<file path="src/rtl/n_bit_divider.sv">
// rtl/n_bit_divider.sv - radix-2 restoring unsigned divider, one quotient bit per clock
// Optional feature macro: DIVIDER_DBZ_CHECK_EN (early divide-by-zero completion with dbz flag)
module n_bit_divider #(
  parameter int DIVIDEND = 16,
  parameter int DIVISOR  = 8
) (
  input  logic                clk,
  input  logic                rst,
  input  logic                start,
  input  logic [DIVIDEND-1:0] dividend,
  input  logic [DIVISOR-1:0]  divisor,
  output logic                busy,
  output logic                done,
  output logic [DIVIDEND-1:0] quotient,
  output logic [DIVISOR-1:0]  remainder,
  output logic                dbz
);

  // Counter wide enough to hold DIVIDEND-1 even when DIVIDEND is 1.
  localparam int CW = $clog2(DIVIDEND + 1);

`ifdef DIVIDER_DBZ_CHECK_EN
  // ZERO is a one-cycle stand-in for RUN when the divisor is zero.
  typedef enum logic [1:0] {IDLE, RUN, ZERO} state_t;
`else
  typedef enum logic [0:0] {IDLE, RUN} state_t;
`endif

  state_t state, state_next;

  // shreg starts as the dividend; dividend bits leave at the top while
  // quotient bits enter at the bottom, so after DIVIDEND steps it is the quotient.
  logic [DIVIDEND-1:0] shreg, shreg_next;
  logic [DIVISOR-1:0]  dvsr;
  logic [DIVISOR:0]    part, part_next;
  logic [DIVISOR:0]    shifted;
  logic [DIVISOR:0]    diff;
  logic                fits;
  logic [CW-1:0]       cnt;
  logic                last;
  logic                accept;

  assign accept = (state == IDLE) && start;
  assign last   = (cnt == CW'(DIVIDEND - 1));
  assign busy   = (state != IDLE);

  // One restoring step: shift in the next dividend bit, subtract if it fits.
  always_comb begin
    shifted    = {part[DIVISOR-1:0], shreg[DIVIDEND-1]};
    diff       = shifted - {1'b0, dvsr};
    fits       = (shifted >= {1'b0, dvsr});
    part_next  = fits ? diff : shifted;
    shreg_next = (shreg << 1) | DIVIDEND'(fits);
  end

  // State register.
  always_ff @(posedge clk or posedge rst) begin
    if (rst) begin
      state <= IDLE;
    end else begin
      state <= state_next;
    end
  end

  // Next-state logic; start is only looked at in IDLE, so requests while busy are dropped.
  always_comb begin
    state_next = state;
    case (state)
      IDLE: begin
        if (start) begin
`ifdef DIVIDER_DBZ_CHECK_EN
          state_next = (divisor == '0) ? ZERO : RUN;
`else
          state_next = RUN;
`endif
        end
      end
      RUN: begin
        if (last) begin
          state_next = IDLE;
        end
      end
`ifdef DIVIDER_DBZ_CHECK_EN
      ZERO: state_next = IDLE;
`endif
      default: state_next = IDLE;
    endcase
  end

  // Working registers: load on accept, iterate while running.
  always_ff @(posedge clk or posedge rst) begin
    if (rst) begin
      shreg <= '0;
      dvsr  <= '0;
      part  <= '0;
      cnt   <= '0;
    end else if (accept) begin
      shreg <= dividend;
      dvsr  <= divisor;
      part  <= '0;
      cnt   <= '0;
    end else if (state == RUN) begin
      shreg <= shreg_next;
      part  <= part_next;
      cnt   <= cnt + 1'b1;
    end
  end

  // Result registers only change at completion, so they hold steady mid-run.
  always_ff @(posedge clk or posedge rst) begin
    if (rst) begin
      done      <= 1'b0;
      quotient  <= '0;
      remainder <= '0;
`ifdef DIVIDER_DBZ_CHECK_EN
      dbz       <= 1'b0;
`endif
    end else begin
      done <= 1'b0;
      if ((state == RUN) && last) begin
        done      <= 1'b1;
        quotient  <= shreg_next;
        remainder <= part_next[DIVISOR-1:0];
`ifdef DIVIDER_DBZ_CHECK_EN
        dbz       <= 1'b0;
`endif
      end
`ifdef DIVIDER_DBZ_CHECK_EN
      // Same values the full iteration would give for a zero divisor.
      if (state == ZERO) begin
        done      <= 1'b1;
        quotient  <= '1;
        remainder <= shreg[DIVISOR-1:0];
        dbz       <= 1'b1;
      end
`endif
    end
  end

`ifndef DIVIDER_DBZ_CHECK_EN
  assign dbz = 1'b0;
`endif

endmodule

</file>
<file path="config.mk">
export PLATFORM = asap7
export DESIGN_NAME = n_bit_divider
export DESIGN_NICKNAME = d
export VERILOG_FILES = /design/src/rtl/n_bit_divider.sv
export SDC_FILE = /design/constraint.sdc
export NUM_CORES = 1
export LEC_CHECK = 0
export ABC_AREA = 1
export ABC_CLOCK_PERIOD_IN_PS = 574
export CAP_MARGIN = 10
export CORE_ASPECT_RATIO = 1.5
export CORE_UTILIZATION = 45
export CORNER = BC
export DETAILED_ROUTE_END_ITERATION = 10
export DONT_BUFFER_PORTS = 1
export SKIP_CTS_REPAIR_TIMING = 1
export SYNTH_ARGS = -nofsm -noshare
export SYNTH_HDL_FRONTEND = slang
export SYNTH_SLANG_ARGS = --single-unit
</file>
<file path="constraint.sdc">
# times in ps, capacitances in fF
create_clock -name clk -period 574 [get_ports clk]
set_clock_uncertainty 20 [all_clocks]
set_input_delay 57.4 -clock clk [delete_from_list [all_inputs] [get_ports clk]]
set_output_delay 57.4 -clock clk [all_outputs]
set_load 5 [all_outputs]
</file>
==> results of run 1 <==
==> metrics by stage <==
step | power [mW] | hold WS [ps]
finish | 1.22 | 2.11
global route | 1.27 | 0.205
CTS | 1.22 | -11.1
detailed placement | 1.08 | 28.6
global placement | 1.07 | 28.2
floorplan | 1.03 | 26.6
==> cells by family after synthesis <==
family	synth area share, %
compound gates	21.9
xor+xnor	3.75
fa+ha+maj	0.398
buf+inv	8.35
flops	46.5
other cells	0.170
simple gates	18.9
==> metal layers <==
layer | up-vias | global-route usage, %
M4 | 45 | 1.77
M5 | 0 | 4.39
M2 | 1720 | 14.5
M1 | 1245 | -
M7 | - | 0
M3 | 97 | 13.3
M6 | 0 | 0
==> sequential cells by signal (all words and copies together), names as in the netlist <==
signal	flops
quotient	16
remainder	8
cnt	5
done	1
part	8
shreg	16
busy	1
dvsr	8
==> critical path, stage by stage (launching register included) <==
cell         delay (ps)
DFFASRHQNx1          78
INVx1                15
BUFx3                29
AND3x1               32
AND3x2               92
NOR2x1               24
AOI21x1              14
==> power breakdown <==
group / internal [mW] / switching, mW
logic: 0.290 / 0.419
clock network: 0.0778 / 0.0639
registers: 0.290 / 0.0763
==> cell type report <==
| cell class | instances | area [um^2] |
|---|---|---|
| Tap cell | 96 | 2.80 |
| Multi-Input combinational cell | 221 | 23.1 |
| Timing Repair Buffer | 23 | 1.69 |
| Clock inverter | 3 | 0.262 |
| Tie cell | 64 | 2.80 |
| Clock buffer | 13 | 1.69 |
| Sequential cell | 63 | 23.9 |
| Inverter | 66 | 2.95 |
| Fill cell | 629 | 52.8 |
==> worst min-delay path by stage <==
stage,from,slack [ps],cells past startpoint,end
floorplan,cnt[1]$_DFFE_PP0P_,27,1,cnt[1]$_DFFE_PP0P_
global placement,shreg[3]$_DFFE_PP0P_,28,2,shreg[4]$_DFFE_PP0P_
detailed placement,shreg[3]$_DFFE_PP0P_,29,2,shreg[4]$_DFFE_PP0P_
CTS,dividend[11],-11,1,shreg[11]$_DFFE_PP0P_
global route,divisor[1],0.2,2,dvsr[1]$_DFFE_PP0P_
finish,divisor[5],2,2,dvsr[5]$_DFFE_PP0P_
==> cells in the mapped netlist <==
| library cell | n |
|---|---|
| DFFASRHQNx1 | 63 |
| INVx1 | 63 |
| NOR2x1 | 57 |
| AO21x1 | 43 |
| NAND2x1 | 30 |
| OAI21x1 | 22 |
| AOI21x1 | 19 |
| AO22x1 | 16 |
| BUFx2 | 15 |
| XOR2x2 | 9 |
| NAND2x2 | 4 |
| OA21x2 | 4 |
| AND2x2 | 3 |
| INVx2 | 3 |
| NOR2x2 | 3 |
| XNOR2x2 | 3 |
| AND3x1 | 2 |
| NAND3x1 | 2 |
| NOR3x1 | 2 |
| AOI211x1 | 1 |
| BUFx12f | 1 |
| FAx1 | 1 |
| TIEHIx1 | 1 |
| TIELOx1 | 1 |
==> layout by cell type, fill, tap and decap left out <==
cell,netlist,routed
AOI211x1,1,1
NAND2x1,30,30
INVx2,3,4
AOI21x1,19,19
AND3x1,2,1
BUFx12,0,3
OAI21x1,22,22
INVx3,0,1
BUFx4,0,9
INVx5,0,1
TIELOx1,1,1
XOR2x2,9,9
OA21x2,4,4
INVx1,63,62
FAx1,1,1
AND3x2,0,1
BUFx2,15,23
NAND2x2,4,4
AO22x1,16,16
AND2x2,3,3
BUFx3,0,1
TIEHIx1,1,63
AO21x1,43,43
NOR2x1,57,57
NOR3x1,2,2
NAND3x1,2,2
XNOR2x2,3,3
DFFASRHQNx1,63,63
NOR2x2,3,3
INVx4,0,1
==> out/qor.csv, run 1 <==
metric,value,unit
HP Class,input pin to flip-flop,
Final HPWL DP,616,um
die width,10.7,um
Layout Cells excl Fill,549,
sequential share of the synthesized area,46.5,%
Area Growth Syn to Fin,15.3,%
Fmax,2.93,GHz
status,"finished, final reports clean",
final worst path period share,59.4,%
"top cells by area, synth","DFFASRHQNx1 47%, NOR2x1 9.7%, AO21x1 7.3%, INVx1 5.4%, NAND2x1 5.1%",
share of the synthesized area in the top cell type,46.5,%
setup_tns,0,ps
Synth warnings,1,
GRT overflow,0,
final WL,870,um
CTS Sinks,63,
Inst Count DP,511,
"Slew Viols, Final",0,
Netlist cell types,24,
drt drc,0,
final hold vios,0,
FF-to-FF path depth,6,
Clock Latency Late Sink,46,ps
Worst Setup SP,busy$_DFF_PP0_,
share of layout cells above drive strength 1,15.5,%
GP Congestion,0.532,
"Reg clk slew, reported paths",16,ps
routed len/inst,1.58,um
Worst Setup End Kind,flip-flop,
final worst setup slack,233,ps
total die area,162,um^2
number of port buffers,0,
I/O Pins,54,
FF-to-FF End,remainder[5]$_DFFE_PP0P_,
Nets,476,
Rows,48,
CP Data Required Time,585,ps
number of global-route vias before repair,2906,
Max H-tree Level,3,
Power Dens Cells,20600,nW/um^2
mapped cell area,51.3,um^2
arrival time at the worst endpoint,352,ps
Clock Path Buffers,2,
Post-Route Utilization,52.8,%
top sig layer,M5,
wire length on M3,444,um
post-synth top area cell,DFFASRHQNx1,
dpl cell area,55.6,um^2
internal reg-to-reg setup slack,233,ps
vias per cell,5.66,
Vias,3107,
Post-DRT Antenna Nets,0,
max-capacitance violation count,0,
DRT iter0 DRCs,73,
finished layout cell area,59.2,um^2
flop and latch count out of synthesis,63,
ant diodes,0,
Worst-Margin Slew,210,ps
cts bufs inserted,9,
worst r2r src,busy$_DFF_PP0_,
Starting Density,45.8,%
crit-path max FO,51,
first drt pass iteration count,2,
first-pass GRT wire length,1400,um
Mapped Cells,368,
M4 wire len,49,um
GRT Total Usage,6.89,%
CP Launch Type,flip-flop,
"Worst Path Class, Setup",flip-flop to flip-flop,
dpl ws,237,ps
core box area,112,um^2
# setup viols final,0,
Worst IR Drop VDD,3870,uV
Die Height,15.1,um
crit path capture,remainder[5]$_DFFE_PP0P_,
Root Buffer,BUFx4,
max_slew headroom,34.4,%
M2 Wirelength,326,um
fin crit period,341,ps
leakage,25.7,nW
RSZ-0062 raised after global routing,no,
CTS tree,built,
largest net degree at the start of global routing,64,
Syn Area/Cell,0.139,um^2
Power figures use the tool's default switching activity.
==> run 2: changes to the inputs <==
Settings changed: ABC_AREA 1 to 0, ABC_CLOCK_PERIOD_IN_PS 574 to 348.
Clock period 574 ps to 348 ps, I/O delays scaled along.
==> out/qor.csv, run 2 <==
metric,value,unit,change
status,"complete, but fails checks",,
failing checks,negative hold slack,,
crit path max-delay cell type,DFFASRHQNx1,,
Clock Latency Late Sink,47,ps,about the same
max-capacitance violation count,0,,unchanged
Rows,48,,unchanged
Die Height,15.2,um,+1.1%
# setup viols final,0,,unchanged
wire length on M3,562,um,+27%
most frequent cell after synthesis,DFFASRHQNx1,,
share of layout cells above drive strength 1,37.3,%,+22 points
ant diodes,0,,unchanged
share of the synthesized area in the top cell type,45.4,%,-1.1 points
total die area,165,um^2,+2.1%
Post-Route Utilization,55.2,%,+2.3 points
drt drc,0,,unchanged
DRT iter0 DRCs,96,,+32%
most frequent cells in the layout,"63 x DFFASRHQNx1, 63 x TIEHIx1, 59 x BUFx2",,
Post-DRT Antenna Nets,0,,unchanged
mapped cell area,52.6,um^2,+2.5%
CTS tree,built,,
Worst IR Drop VDD,5540,uV,+43%
crit path cell chain,OR4x1 > NOR2x2 > NAND2x2 > INVx1 > BUFx3 > OA21x2,,
HP Class,input pin to flip-flop,,
Hold Slack,-0.361,ps,-2.47 ps
Clock Path Buffers,2,,unchanged
setup_tns,0,ps,unchanged
Power Dens Cells,30400,nW/um^2,+47%
Starting Density,46.4,%,+0.57 points
"Slew Viols, Final",0,,unchanged
M4 wire len,87,um,+78%
fin crit period,295,ps,-45.8 ps
final worst setup slack,52.9,ps,-180 ps
Nets,493,,+3.6%
crit-path max FO,29,,-43%
arrival time at the worst endpoint,307,ps,-45 ps
M2 Use GR,15.4,%,+0.85 points
Area Growth Syn to Fin,18.9,%,
post-synth top area cell,DFFASRHQNx1,,
vias per cell,6.42,,+13%
final worst path period share,84.8,%,+25 points
Max H-tree Level,3,,unchanged
M3 usage,16.4,%,+3.2 points
Worst-Margin Slew,217,ps,+7.04 ps
most used routing layer,M3,,
GRT overflow,0,,unchanged
I/O Pins,54,,unchanged
dpl cell area,56.5,um^2,+1.7%
RSZ-0062 raised after global routing,no,,
largest net degree at the start of global routing,64,,unchanged
number of port buffers,0,,unchanged
Main synth FF type,DFFASRHQNx1,,
sequential share of the synthesized area,45.4,%,-1.1 points
CP Data Required Time,360,ps,-225 ps
fraction of registers with async set/reset,100,%,unchanged
GRT Total Usage,7.72,%,+0.84 points
final hold vios,1,,+1
first-pass GRT wire length,1580,um,+13%
Final HPWL DP,712,um,+16%
CP top delay family,buffers and inverters,,
finished layout cell area,62.5,um^2,+5.7%
CP max stage delay,58,ps,-34 ps
Worst Setup End Kind,flip-flop,,
Syn Area/Cell,0.150,um^2,+7.5%
"Worst Path Class, Setup",flip-flop to flip-flop,,
GP Congestion,0.519,,-2.5%
Vias,3625,,+17%
Top Registers,"quotient (16), shreg (16)",,
core box area,113,um^2,+1.3%
Fmax,3.39,GHz,+16%
routed len/inst,1.85,um,+16%
max_slew headroom,32.2,%,-2.2 points
Root Buffer,BUFx4,,
Netlist cell types,48,,+100%
final WL,1040,um,+20%
first drt pass iteration count,3,,+1
flop and latch count out of synthesis,63,,unchanged
M2 Wirelength,353,um,+8.3%
Crit path buffers/inverters,2,,unchanged
most frequent cells after synthesis,"63 x DFFASRHQNx1, 50 x NAND2x1, 41 x INVx1",,
cts bufs inserted,9,,unchanged
"top cells by area, synth","DFFASRHQNx1 45%, NAND2x1 8.3%, OA21x2 5.4%, OA211x2 5.3%, AOI21x1 4.0%",,
CP Launch Type,flip-flop,,
CTS Sinks,63,,unchanged
number of global-route vias before repair,3159,,+8.7%
Mapped Cells,351,,-4.6%
leakage,30.9,nW,+20%
grt M4 use,2.55,%,+0.79 points
fillers,614,,-2.4%
Synth warnings,1,,unchanged
die width,10.8,um,+1.0%
"Reg clk slew, reported paths",16,ps,about the same
overall power,1.90,mW,+56%
dpl ws,57.0,ps,-180 ps
[run 2: cell count changes in the layout (fill, tap and decap cells not counted), sizes merged, moves of 12 or more]
cell | previous run | this run
OA21 | 4 | 28
NAND2 | 34 | 51
BUF | 36 | 74
NOR2 | 60 | 10
AO21 | 43 | 11
OA211 | 0 | 24
AO22 | 16 | 4
INV | 69 | 45
OAI21 | 22 | 4
[run 2: kinds of logic (layout without fill, tap and decap cells)]
group                      after synthesis  count (layout)  synth area share (%)
AOI/OAI and AO/OA                      110             110                  24.9
xor gates and xnor gates                13              13                  3.99
adders and majority gates                2               2                 0.637
buffers and inverters                   63             119                  7.26
DFF                                     63              63                  45.4
other                                    2              64                 0.166
and+or+nand+nor                         98              98                  17.7
[run 2: worst reg2reg max path, stage by stage (launching register included)]
cell,delay [ps]
DFFASRHQNx1,58
OR4x1,42
NOR2x2,18
NAND2x2,24
INVx1,44
BUFx3,46
OA21x2,30
[run 2: worst paths after layout]
path / startpoint / to / slack, ps / depth (start not counted)
worst max register to register: cnt[0]$_DFFE_PP0P_ / quotient[6]$_DFFE_PP0P_ / 53 / 6
min in group asynchronous: rst / quotient[10]$_DFFE_PP0P_ / 0.1 / 1
max in group asynchronous: rst / quotient[4]$_DFFE_PP0P_ / 260 / 1
worst min-delay path: start / cnt[2]$_DFFE_PP0P_ / -0.4 / 3
worst min register to register: shreg[5]$_DFFE_PP0P_ / shreg[6]$_DFFE_PP0P_ / 19 / 1
worst max-delay path: cnt[0]$_DFFE_PP0P_ / quotient[6]$_DFFE_PP0P_ / 53 / 6
[run 2: metal layers]
layer | up-vias | part of all wire, %
M7 | - | 0
M6 | 0 | 0
M5 | 0 | 3.8
M4 | 39 | 8.3
M3 | 179 | 54
M2 | 2047 | 34
M1 | 1360 | -
[run 2: area by class of cell]
type	count	area, um^2	area share, %
multi-input cells	223	24.8	39.7
flip-flops and latches	63	23.9	38.2
repair buffers	61	4.49	7.18
well taps	96	2.80	4.48
tie cells	64	2.80	4.48
inverters	43	1.97	3.15
clock buffers	13	1.63	2.61
clock inverters	2	0.146	0.233
[run 2: per-stage QoR]
stage	std cells	hold WS, ps
after floorplan	413	19.7
after global placement	492	19.8
after detailed placement	492	19.9
after CTS	507	-30.9
after global routing	565	1.37
final	565	-0.361
[run 2: power by group]
| part | leakage (nW) | internal [mW] | switching, mW | total [mW] |
|---|---|---|---|---|
| combinational | 21.9 | 0.504 | 0.536 | 1.04 |
| clock | 1.44 | 0.119 | 0.100 | 0.220 |
| sequential | 7.57 | 0.498 | 0.141 | 0.639 |
==> run 3: changes to the inputs <==
Settings changed: ABC_CLOCK_PERIOD_IN_PS 348 to 300.
Clock period 348 ps to 300 ps, I/O delays scaled along.
==> out/qor.csv, run 3 (synthesized netlist as in run 2, its figures left out) <==
metric,value,unit,change
number of global-route vias before repair,3118,,-1.3%
"most common cell after layout, fill and taps aside",BUFx2,,
Layout Cells excl Fill,593,,+5.0%
CTS Sinks,63,,unchanged
Vias,3755,,+3.6%
fillers,587,,-4.4%
total die area,165,um^2,unchanged
final worst setup slack,30.6,ps,-22.4 ps
RSZ-0062 raised after global routing,no,,
Root Buffer,BUFx4,,
overall power,2.24,mW,+18%
Worst Setup End Kind,output pin,,
storage element area,23.9,um^2,unchanged
setup_tns,0,ps,unchanged
"Worst Path Class, Setup",flip-flop to output pin,,
Starting Density,46.4,%,unchanged
Top Registers,"quotient (16), shreg (16)",,
drt drc,0,,unchanged
Final HPWL DP,703,um,-1.4%
final worst path period share,89.8,%,
GP Congestion,0.525,,+1.2%
die width,10.8,um,unchanged
ant diodes,0,,unchanged
finished layout cell area,64.7,um^2,+3.5%
Fmax,3.71,GHz,
"Slew Viols, Final",0,,unchanged
vias per cell,6.33,,-1.3%
Post-DRT Antenna Nets,0,,unchanged
max-capacitance violation count,0,,unchanged
internal reg-to-reg setup slack,43,ps,-10 ps
largest net degree at the start of global routing,64,,unchanged
Clock Path Buffers,2,,unchanged
Area Growth Syn to Fin,23.0,%,
Nets,520,,+5.5%
GRT overflow,0,,unchanged
HP Class,input pin to flip-flop,,
top sig layer,M5,,
I/O Pins,54,,unchanged
CP Launch Type,flip-flop,,
CTS tree,built,,
number of port buffers,0,,unchanged
# setup viols final,0,,unchanged
core box area,113,um^2,unchanged
CP Data Required Time,250,ps,-110 ps
dpl cell area,56.7,um^2,+0.36%
most frequent cells in the layout,"84 x BUFx2, 63 x DFFASRHQNx1, 63 x TIEHIx1",,
Power Dens Cells,34600,nW/um^2,+14%
Hold Slack,0.352,ps,+0.713 ps
Rows,48,,unchanged
routed len/inst,1.79,um,-3.3%
final hold vios,0,,-1
wire length on M3,588,um,+4.6%
"Reg clk slew, reported paths",17,ps,about the same
fin crit period,269,ps,
first drt pass iteration count,4,,+1
DRT iter0 DRCs,101,,+5.2%
Post-Route Utilization,57.1,%,+1.9 points
arrival time at the worst endpoint,219,ps,-87 ps
Inst Count DP,493,,+0.20%
final WL,1060,um,+1.5%
share of layout cells above drive strength 1,40.8,%,+3.5 points
Clock Latency Late Sink,48,ps,about the same
status,"finished, final reports clean",,
M2 Wirelength,354,um,+0.28%
Worst-Margin Slew,201,ps,-15.7 ps
cts bufs inserted,9,,unchanged
max_slew headroom,37.1,%,+4.9 points
multi-input logic area,24.8,um^2,unchanged
Max H-tree Level,3,,unchanged
M4 wire len,82,um,-5.7%
crit-path max FO,30,,+3.4%
leakage,32.8,nW,+6.0%
first-pass GRT wire length,1520,um,-3.7%
GRT Total Usage,7.43,%,-0.29 points
dpl ws,48.5,ps,-8.50 ps
Worst IR Drop VDD,6370,uV,+15%
Die Height,15.2,um,unchanged
-- run 3: layout make-up --
type / instances / area share (%)
multi-input cells: 223 / 38.4
inverters: 43 / 3.04
clock inverters: 5 / 0.721
flip-flops and latches: 63 / 36.9
repair buffers: 88 / 10.2
well taps: 96 / 4.33
clock buffers: 11 / 2.14
tie cells: 64 / 4.33
-- run 3: final timing paths --
path,end,from,cells past startpoint
worst max-delay path,busy,busy$_DFF_PP0_,3
worst max register to register,remainder[5]$_DFFE_PP0P_,shreg[15]$_DFFE_PP0P_,6
min in group asynchronous,shreg[8]$_DFFE_PP0P_,rst,2
worst min-delay path,shreg[3]$_DFFE_PP0P_,dividend[3],5
max in group asynchronous,part[2]$_DFFE_PP0P_,rst,2
worst min register to register,shreg[4]$_DFFE_PP0P_,shreg[3]$_DFFE_PP0P_,1
-- run 3: report_power, final --
group,switching [mW],internal [mW]
Sequential,0.162,0.576
Clock,0.134,0.128
Combinational,0.628,0.610
Total,0.924,1.31
-- run 3: layer usage --
metal  track usage [%]  vias to the layer above
M7                   0                        -
M6                   0                        0
M5                2.91                        0
M4                2.30                       36
M3                15.8                      169
M2                15.1                     2136
M1                   -                     1414
-- run 3: worst max-delay path, cell delays in order (launching register included) --
cell and delay [ps]:
DFFASRHQNx1 45, BUFx3 34, INVx1 46, BUFx6f 33
